--- src/rtl/rfid_pkg.sv ---
// Shared types for the RFID frame decoder: FSM states, run units,
// the quantizer-to-decoder bundle and the Wiegand parity helper.
package rfid_pkg;

  localparam logic [1:0] HUNT   = 2'd0;
  localparam logic [1:0] DATA_A = 2'd1;
  localparam logic [1:0] DATA_B = 2'd2;
  localparam logic [1:0] DONE   = 2'd3;

  localparam logic [7:0] HID_PREAMBLE = 8'b0001_1101;
  localparam int         WIEGAND_BITS = 26;

  typedef enum logic [2:0] {
    U_GLITCH = 3'd0,
    U_ONE    = 3'd1,
    U_TWO    = 3'd2,
    U_THREE  = 3'd3,
    U_LONG   = 3'd4
  } unit_e;

  typedef struct packed {
    logic  stb;
    unit_e unit;
    logic  level;
    logic  sat;
  } run_t;

  // Bit 25 even over 24..13, bit 0 odd over 12..1.
  function automatic logic wiegand_ok(input logic [WIEGAND_BITS-1:0] w);
    return (w[25] == ^w[24:13]) && (w[0] == ~^w[12:1]);
  endfunction

endpackage

--- src/rtl/run_quantizer.sv ---
// Synchronizes fsk_bit, measures run lengths in clk cycles and
// classifies each completed run into half-bit units.
import rfid_pkg::*;

module run_quantizer #(
  parameter int HALF_BIT = 10000
) (
  input  logic clk,
  input  logic rst_n,
  input  logic fsk_bit,
  output run_t run
);

  localparam int CW = $clog2(4 * HALF_BIT + 1);
  localparam logic [CW-1:0] SAT  = CW'(4 * HALF_BIT);
  localparam logic [CW-1:0] LIM1 = CW'(HALF_BIT / 2);
  localparam logic [CW-1:0] LIM2 = CW'((3 * HALF_BIT) / 2);
  localparam logic [CW-1:0] LIM3 = CW'((5 * HALF_BIT) / 2);
  localparam logic [CW-1:0] LIM4 = CW'((7 * HALF_BIT) / 2);

  logic          s1, s2, s_prev;
  logic          edge_d;
  logic [CW-1:0] cnt;
  unit_e         unit_d;
  logic          stb_q;
  unit_e         unit_q;
  logic          level_q;

  assign edge_d = s2 ^ s_prev;

  always_comb begin
    unit_d = U_LONG;
    if (cnt < LIM1)      unit_d = U_GLITCH;
    else if (cnt < LIM2) unit_d = U_ONE;
    else if (cnt < LIM3) unit_d = U_TWO;
    else if (cnt < LIM4) unit_d = U_THREE;
  end

  always_ff @(posedge clk or negedge rst_n) begin
    if (!rst_n) begin
      s1      <= 1'b0;
      s2      <= 1'b0;
      s_prev  <= 1'b0;
      cnt     <= '0;
      stb_q   <= 1'b0;
      unit_q  <= U_GLITCH;
      level_q <= 1'b0;
    end else begin
      s1     <= fsk_bit;
      s2     <= s1;
      s_prev <= s2;
      stb_q  <= edge_d;
      if (edge_d) begin
        unit_q  <= unit_d;
        level_q <= s_prev;
        cnt     <= CW'(1);
      end else if (cnt != SAT) begin
        cnt <= cnt + 1'b1;
      end
    end
  end

  // Raised one cycle early so a registered abort lands as cnt hits SAT.
  assign run = '{
    stb:   stb_q,
    unit:  unit_q,
    level: level_q,
    sat:   !edge_d && (cnt == SAT - 1'b1)
  };

endmodule

--- src/rtl/rfid_frame_decoder.sv ---
// HID preamble lock, Manchester pair decode and tag ID assembly.
// Define FRAME_PARITY_EN to reject frames failing Wiegand parity.
import rfid_pkg::*;

module rfid_frame_decoder #(
  parameter int HALF_BIT = 10000,
  parameter int ID_BITS  = 44
) (
  input  logic               clk,
  input  logic               rst_n,
  input  logic               fsk_bit,
  output logic [ID_BITS-1:0] id_data,
  output logic               id_valid,
  output logic               frame_err,
  output logic               parity_err
);

  localparam int BW = $clog2(ID_BITS + 1);

  run_t               run;
  logic [1:0]         rem;
  logic               sym_level;
  logic               emit_ok;
  logic               sym_vld;
  logic               sym;
  logic [1:0]         state;
  logic [7:0]         sym_sr;
  logic [7:0]         sr_nx;
  logic [3:0]         fill;
  logic [3:0]         fill_nx;
  logic               first_half;
  logic [ID_BITS-1:0] id_sr;
  logic [BW-1:0]      bit_cnt;
  logic               in_data;
  logic               bad_unit;
  logic               hunt_clr;
  logic               pair_bad;
  logic               abort;

  run_quantizer #(.HALF_BIT(HALF_BIT)) u_quant (
    .clk     (clk),
    .rst_n   (rst_n),
    .fsk_bit (fsk_bit),
    .run     (run)
  );

  assign emit_ok = run.stb &&
    (run.unit == U_ONE || run.unit == U_TWO || run.unit == U_THREE);
  assign sym_vld = emit_ok || (rem != 2'd0);
  assign sym     = run.stb ? run.level : sym_level;

  assign sr_nx   = {sym_sr[6:0], sym};
  assign fill_nx = (fill == 4'd8) ? 4'd8 : fill + 4'd1;

  assign in_data  = (state == DATA_A) || (state == DATA_B);
  assign hunt_clr = run.stb &&
    (run.unit == U_GLITCH || run.unit == U_LONG);
  assign bad_unit = hunt_clr || (run.stb && run.unit == U_THREE);
  assign pair_bad = (state == DATA_B) && sym_vld && (sym == first_half);
  assign abort    = (in_data && (bad_unit || run.sat)) || pair_bad;

  always_ff @(posedge clk or negedge rst_n) begin
    if (!rst_n) begin
      rem       <= 2'd0;
      sym_level <= 1'b0;
    end else if (abort) begin
      rem <= 2'd0;
    end else if (emit_ok) begin
      rem       <= 2'(run.unit) - 2'd1;
      sym_level <= run.level;
    end else if (rem != 2'd0) begin
      rem <= rem - 2'd1;
    end
  end

  always_ff @(posedge clk or negedge rst_n) begin
    if (!rst_n) begin
      state      <= HUNT;
      sym_sr     <= '0;
      fill       <= '0;
      first_half <= 1'b0;
      id_sr      <= '0;
      bit_cnt    <= '0;
      id_data    <= '0;
      id_valid   <= 1'b0;
      frame_err  <= 1'b0;
`ifdef FRAME_PARITY_EN
      parity_err <= 1'b0;
`endif
    end else begin
      id_valid  <= 1'b0;
      frame_err <= abort;
`ifdef FRAME_PARITY_EN
      parity_err <= 1'b0;
`endif
      unique case (state)
        HUNT: begin
          if (hunt_clr) begin
            fill <= '0;
          end else if (sym_vld) begin
            sym_sr <= sr_nx;
            if (fill_nx == 4'd8 && sr_nx == HID_PREAMBLE) begin
              state   <= DATA_A;
              fill    <= '0;
              bit_cnt <= '0;
            end else begin
              fill <= fill_nx;
            end
          end
        end
        DATA_A: begin
          if (abort) begin
            state <= HUNT;
          end else if (sym_vld) begin
            first_half <= sym;
            state      <= DATA_B;
          end
        end
        DATA_B: begin
          if (abort) begin
            state <= HUNT;
          end else if (sym_vld) begin
            id_sr   <= {id_sr[ID_BITS-2:0], first_half};
            bit_cnt <= bit_cnt + 1'b1;
            state   <= (bit_cnt == BW'(ID_BITS - 1)) ? DONE : DATA_A;
          end
        end
        DONE: begin
          state <= HUNT;
          fill  <= '0;
`ifdef FRAME_PARITY_EN
          if (wiegand_ok(id_sr[WIEGAND_BITS-1:0])) begin
            id_data  <= id_sr;
            id_valid <= 1'b1;
          end else begin
            parity_err <= 1'b1;
          end
`else
          id_data  <= id_sr;
          id_valid <= 1'b1;
`endif
        end
      endcase
    end
  end

`ifndef FRAME_PARITY_EN
  assign parity_err = 1'b0;
`endif

endmodule

--- config.mk ---
export PLATFORM = asap7
export DESIGN_NAME = rfid_frame_decoder
export DESIGN_NICKNAME = d
export VERILOG_FILES = /design/src/rtl/rfid_pkg.sv /design/src/rtl/run_quantizer.sv /design/src/rtl/rfid_frame_decoder.sv
export SDC_FILE = /design/constraint.sdc
export NUM_CORES = 1
export LEC_CHECK = 0
export ABC_AREA = 1
export BUFFER_PORTS_ARGS = -buffer_cell BUFx2_ASAP7_75t_R
export CAP_MARGIN = 20
export CORE_UTILIZATION = 66
export CORNER = BC
export DETAILED_ROUTE_END_ITERATION = 12
export PLACE_DENSITY = 0.88
export SYNTH_ARGS = -nofsm -noshare
export SYNTH_HDL_FRONTEND = slang
export SYNTH_HIERARCHICAL = 1
export SYNTH_MINIMUM_KEEP_SIZE = 0
export SYNTH_SLANG_ARGS = --single-unit
--- constraint.sdc ---
# times in ps, capacitances in fF
create_clock -name clk -period 424 [get_ports clk]
set_input_delay 42.4 -clock clk [delete_from_list [all_inputs] [get_ports clk]]
set_output_delay 42.4 -clock clk [all_outputs]
set_load 1 [all_outputs]
==> impl_metrics.py, run 1 <==
metrics = {
    "sta": {
        "period_share_pct": 78.6,
        "finalSetupViolations": 0,
        "tns_ps": 0,
        "hold_viol_final": 2,
        "max_freq_mhz": 3000,
        "tightest_slew_ps": 230,
        "drv_slew": 0,
        "min_period_ps": 333,
        "slew_headroom_pct": 28.2,
        "finalClockSkew_ps": 4.31,
        "rsz0062_at_grt": "false",
        "hold_ws_ps": -0.806,
    },
    "cells_and_area": {
        "antennaDiodeCount": 0,
        "finalInstanceArea_sq_um": 118,
        "nNetsFinal": 918,
        "drive_gt1_share_pct": 15.7,
        "area_growth_pct": 14.7,
        "final_util_pct": 78.1,
    },
    "power_and_ir_drop": {
        "p_sw_share_pct": 31.2,
        "intPower_mw": 0.557,
        "p_clk_share_pct": 59.6,
        "p_per_area_nw_per_um2": 6880,
        "p_seq_share_pct": 34.4,
        "power_mw": 0.811,
        "combPwrFrac_pct": 6.0,
        "ir_drop_mv": 3.27,
        "p_sw_mw": 0.253,
        "p_leak_nw": 55.8,
    },
    "outcome": {
        "outcome": "finished with violations",
        "violations": "negative hold slack",
    },
    "yosys": {
        "yosysMostFrequentCell": "INVx1",
        "synthFlopType": "DFFASRHQNx1",
        "avgSynthCellArea_sq_um": 0.139,
        "ys_async_sr_fraction_pct": 100,
        "yosys.area.top_type": "DFFASRHQNx1",
        "synth_top_area_share_pct": 50.5,
        "ys_top_cells_by_area": "DFFASRHQNx1 51%, NOR2x1 10%, AO21x1 7.8%, INVx1 6.3%, NAND2x1 4.9%",
        "syn-cell-area_sq_um": 103,
        "synth_common_cells": "148 x INVx1, 137 x DFFASRHQNx1, 118 x NOR2x1",
        "synth_seq_area_share_pct": 50.5,
        "synth.distinct_cells": 32,
        "ys_ff_latch": 137,
        "syn_inst": 737,
        "yosysWarnings": 33,
    },
    "worst_setup_path": {
        "start_kind": "register",
        "cp_slowest_cell": "DFFASRHQNx1",
        "crit_buf_inv": 3,
        "slowest_delay_ps": 59,
        "cp.required_ps": 470,
        "path_class": "reg -> reg",
        "cp_cell_sequence": "INVx1, AND2x2, AND4x1, AND3x2, INVx1, NAND2x1, OAI21x1, AND3x2, BUFx3, NOR2x1, AO21x1",
        "critPathArrivalTime_ps": 379,
        "crit_path_max_fanout": 37,
        "crit_family": "simple AND/OR/NAND/NOR gates",
        "cp-end-kind": "register",
    },
    "placement": {
        "gp_congestion": 0.539,
        "placed_area_sq_um": 112,
        "io_buffers": 48,
        "hpwl_mm": 1.10,
    },
    "clocking": {
        "htreeDepth": 4,
        "clock_latency_ps": 63,
        "cts_root_buf": "BUFx4",
        "numCtsBuffers": 17,
        "cts_setup_buffers": 0,
        "max-clock-path-buffers": 2,
        "clkSinkCount": 137,
        "clkTransAtPathRegs_ps": 12,
        "tritoncts": "done",
    },
    "min_path": {
        "hold_path_class": "in -> async",
    },
    "global_route": {
        "grt.overflow.total": 0,
        "first_global_vias": 6085,
        "grt_max_degree": 97,
        "grt_pass1_wl_mm": 2.76,
        "grt_usage_pct": 9.81,
    },
    "drt": {
        "dr.pass1.iters": 4,
        "drc_errors": 0,
        "drt_iter0_drc": 237,
        "postRouteAntennaNets": 0,
        "routed_wl_mm": 1.59,
        "vias": 6493,
        "wl_per_cell_um": 1.56,
        "vias_per_cell": 6.38,
    },
    "floorplan": {
        "die_w_um": 14.5,
        "core_area_sq_um": 151,
        "num_rows": 45,
        "start_util_pct": 68.1,
        "dieArea_sq_um": 210,
        "fp.dieH_um": 14.5,
        "ioPinCount": 50,
    },
    "run": {
        "cap_violations": 0,
    },
}
[metal layers]
metal / vias up / part of all wire, % / wire length [um] / global-route usage (%)
M1: 2473 / - / - / -
M2: 3579 / 35 / 564 / 22.4
M3: 398 / 53 / 841 / 20.4
M4: 43 / 9.7 / 154 / 3.06
M5: 0 / 1.9 / 31 / 2.28
M6: 0 / 0 / 0 / 0
M7: - / 0 / 0 / 0
[power groups by stage]
stage               Clock [mW]  Sequential, mW  Combinational, mW
finish                   0.483           0.279             0.0483
global route             0.504           0.279             0.0516
CTS                      0.485           0.279             0.0476
detailed placement           0           0.285             0.0469
global placement             0           0.285             0.0466
floorplan                    0           0.285             0.0366
[logic make-up (layout without fill, tap and decap cells)]
| logic type | after synthesis | in the layout | synth area share, % |
|---|---|---|---|
| compound gates | 166 | 166 | 16.1 |
| xor+xnor | 5 | 5 | 0.780 |
| fa+ha+maj | 1 | 1 | 0.128 |
| flops | 137 | 137 | 50.5 |
| buf+inv | 183 | 239 | 9.56 |
| simple gates | 242 | 242 | 22.8 |
| other cells | 3 | 138 | 0.128 |
[placed cells by master (no fill, tap or decap), types with 9 or more instances in the layout]
cell type / n
INVx1: 148
DFFASRHQNx1: 137
TIEHIx1: 137
NOR2x1: 118
AO21x1: 92
NAND2x1: 57
BUFx2: 50
OAI21x1: 32
AOI21x1: 18
AND3x1: 16
BUFx10: 16
NAND3x1: 15
OA21x2: 10
AO21x2: 10
NOR2x2: 9
AND2x2: 9
[stage by stage]
step,worst slack (ps),instances
final,90.6,1018
after global routing,85.5,1018
after CTS,98.1,1018
after detailed placement,105,983
after global placement,112,983
after floorplan,154,872
[flip-flops by register name (all words and copies together) (netlist names)]
name,cells
rem,2
u_quant/level_q,1
fill,4
frame_err,1
id_sr,44
first_half,1
u_quant/s_prev,1
sym_level,1
id_valid,1
u_quant/cnt,16
u_quant/s2,1
state,2
sym_sr,7
u_quant/stb_q,1
u_quant/unit_q,3
u_quant/s1,1
id_data,44
bit_cnt,6
[path summary, 6_finish.rpt]
check                                start               to  slack [ps]  cells after the start
max                        u_quant/cnt[12]        id_sr[19]          91                     11
min                                  rst_n  u_quant/cnt[10]        -0.8                      2
max reg2reg                u_quant/cnt[12]        id_sr[19]          91                     11
min reg2reg                     u_quant/s1       u_quant/s2          34                      1
max in group asynchronous            rst_n      id_data[31]         323                      3
min in group clk                   fsk_bit       u_quant/s1           4                      3
[what timing repair did]
| action | CTS | global route |
|---|---|---|
| gates resized for setup | 0 | 0 |
| hold endpoints to repair | 28 | 0 |
| hold buffers | 3 | 0 |
[cell type report]
cell class                 instances  area [sq um]
clock buffer                      20          3.89
clock inverter                    12          1.49
fill                             690          33.1
inverter                         152          6.71
multi-input combinational        414          40.9
sequential                       137          51.9
tap                               90          2.62
tie                              138          6.04
timing repair buffer              55          4.26
Power figures use the tool's default switching activity.
==> inputs of run 2 (changes only) <==
--- a/config.mk
+++ b/config.mk
@@ -5,13 +5,13 @@
 export SDC_FILE = /design/constraint.sdc
 export NUM_CORES = 1
 export LEC_CHECK = 0
-export ABC_AREA = 1
+export ABC_AREA = 0
 export BUFFER_PORTS_ARGS = -buffer_cell BUFx2_ASAP7_75t_R
 export CAP_MARGIN = 20
-export CORE_UTILIZATION = 66
+export CORE_UTILIZATION = 55
 export CORNER = BC
 export DETAILED_ROUTE_END_ITERATION = 12
-export PLACE_DENSITY = 0.88
+export PLACE_DENSITY = 0.78
 export SYNTH_ARGS = -nofsm -noshare
 export SYNTH_HDL_FRONTEND = slang
 export SYNTH_HIERARCHICAL = 1
==> constraint.sdc (replaced) <==
# times in ps, capacitances in fF
create_clock -name clk -period 300 [get_ports clk]
set_input_delay 30 -clock clk [delete_from_list [all_inputs] [get_ports clk]]
set_output_delay 30 -clock clk [all_outputs]
set_load 1 [all_outputs]
==> impl_metrics.py, run 2 <==
metrics = {
    "cells_and_area": {
        "final_util_pct": 65.1,
        "area_growth_pct": 15.9,
        "final_cell_mix": "137 x DFFASRHQNx1, 137 x TIEHIx1, 101 x OA21x2, 78 x INVx1, 68 x NAND2x1",
        "nNetsFinal": 830,
        "fin_cells": 938,
        "multiInputGateArea_sq_um": 39.4,
        "antennaDiodeCount": 0,
        "top_regs": "id_data: 44 flops, id_sr: 44 flops, u_quant/cnt: 16 flops",
        "regArea_sq_um": 51.9,
        "fill_cells": 882,
        "drive_gt1_share_pct": 32.9,
    },
    "yosys": {
        "ys_ff_latch": 137,
        "ys_top_cells_by_area": "DFFASRHQNx1 52%, OA21x2 10%, NAND2x1 6.0%, AOI21x1 5.7%, INVx1 3.4%",
        "synth.distinct_cells": 45,
        "ys_async_sr_fraction_pct": 100,
        "syn-cell-area_sq_um": 99.5,
        "yosysMostFrequentCell": "DFFASRHQNx1",
        "yosysWarnings": 33,
        "avgSynthCellArea_sq_um": 0.156,
        "syn_inst": 639,
        "synth_top_area_share_pct": 52.2,
        "yosys.area.top_type": "DFFASRHQNx1",
        "synth_seq_area_share_pct": 52.2,
        "synth_common_cells": "137 x DFFASRHQNx1, 101 x OA21x2, 78 x INVx1",
        "synthFlopType": "DFFASRHQNx1",
    },
    "global_route": {
        "grtUsagem3_pct": 17.6,
        "grt_pass1_wl_mm": 2.65,
        "gr-max-usage-layer": "M2",
        "grt.overflow.total": 0,
        "first_global_vias": 5941,
        "use_m2_pct": 18.2,
        "grtUsagem4_pct": 1.99,
        "grt_usage_pct": 8.29,
        "grt_max_degree": 65,
    },
    "clocking": {
        "clkTransAtPathRegs_ps": 12,
        "max-clock-path-buffers": 2,
        "cts_root_buf": "BUFx4",
        "tritoncts": "done",
        "clock_latency_ps": 62,
        "clkSinkCount": 137,
        "cts_resized": 0,
        "htreeDepth": 4,
        "numCtsBuffers": 17,
    },
    "power_and_ir_drop": {
        "p_leak_nw": 59.8,
        "p_per_area_nw_per_um2": 11300,
        "ir_drop_mv": 4.23,
    },
    "sta": {
        "setup_ws_ps": 21.0,
        "finalClockSkew_ps": 4.32,
        "hold_ws_ps": 4.12,
        "finalSetupViolations": 0,
        "tns_ps": 0,
        "slew_headroom_pct": 61.9,
        "period_share_pct": 93.0,
        "max_freq_mhz": 3580,
        "min_period_ps": 279,
        "hold_viol_final": 0,
        "tightest_slew_ps": 122,
        "drv_slew": 0,
        "rsz0062_at_grt": "false",
    },
    "drt": {
        "vias": 6233,
        "wl_per_cell_um": 1.68,
        "drt_iter0_drc": 190,
        "routed_wl_mm": 1.57,
        "dr.pass1.iters": 4,
        "vias_per_cell": 6.64,
        "drc_errors": 0,
        "postRouteAntennaNets": 0,
    },
    "floorplan": {
        "core_area_sq_um": 177,
        "start_util_pct": 56.2,
        "ioPinCount": 50,
        "die_w_um": 15.5,
        "num_rows": 49,
        "dieArea_sq_um": 239,
        "fp.dieH_um": 15.5,
    },
    "worst_setup_path": {
        "path_class": "reg -> reg",
        "critPathArrivalTime_ps": 325,
        "r2r-start": "u_quant/cnt[15]",
        "cp-end-kind": "register",
        "crit_path_max_fanout": 23,
        "r2r_end": "id_sr[7]",
        "crit_path_start": "u_quant/cnt[15]",
        "r2r_slack_ps": 21,
        "start_kind": "register",
        "cp.required_ps": 346,
        "worstRegToRegCells": 9,
    },
    "min_path": {
        "hold_path_class": "in -> async",
    },
    "placement": {
        "pre_cts_slack_ps": 27.4,
        "placed_cells": 898,
        "io_buffers": 48,
        "gp_congestion": 0.569,
        "hpwl_mm": 1.11,
    },
    "run": {
        "cap_violations": 0,
    },
    "outcome": {
        "outcome": "finished, final reports clean",
    },
}
==> run 2: metal layers <==
layer	up-vias	wire [um]
M1	2361	-
M2	3522	571
M3	299	855
M4	49	106
M5	2	39
M6	0	0
M7	-	0
==> run 2: stage by stage <==
step | power, mW | instance area [sq um]
3_3_place_gp | 0.623 | 110
3_5_place_dp | 0.627 | 110
6_report | 1.30 | 115
2_1_floorplan | 0.609 | 105
5_1_grt | 1.34 | 115
4_1_cts | 1.31 | 115
==> run 2: timing repair <==
item / CTS / global route
hold buffers: 7 / 1
setup endpoints to repair: 0 / 0
setup buffers: 0 / 0
hold endpoints to repair: 48 / 1
==> run 2: layout make-up <==
cell class,count,share of cell area [%]
flip-flops and latches,137,45.0
multi-input cells,374,34.2
repair buffers,79,5.55
tie cells,138,5.23
clock buffers,21,3.40
inverters,80,3.06
well taps,98,2.48
clock inverters,11,1.09
==> run 2: logic make-up after synthesis <==
kind of cell	synth area share (%)
compound gates	22.6
flops	52.2
simple gates	16.2
other cells	0.132
buf+inv	8.13
xor+xnor	0.659
fa+ha+maj	0.132
==> run 2: power by group <==
group	leakage [nW]	switching, mW	internal, mW
Sequential	13.9	0.0290	0.446
Clock	4.49	0.298	0.385
Combinational	41.4	0.0899	0.0568
==> run 2: worst max-delay path by stage <==
stage / to / depth (start not counted)
2_1_floorplan: id_sr[1] / 12
3_3_place_gp: id_sr[22] / 9
3_5_place_dp: id_sr[24] / 9
6_report: id_sr[7] / 9
5_1_grt: id_sr[22] / 9
4_1_cts: id_sr[22] / 9
==> run 2: critical path: stages (launching register included) <==
cell         delay, ps
DFFASRHQNx1         43
INVx1               15
AND4x1              23
AND5x1              32
AND3x1              23
OR2x2               25
AOI22x1             21
AND2x4              36
BUFx6f              28
AOI21x1             11
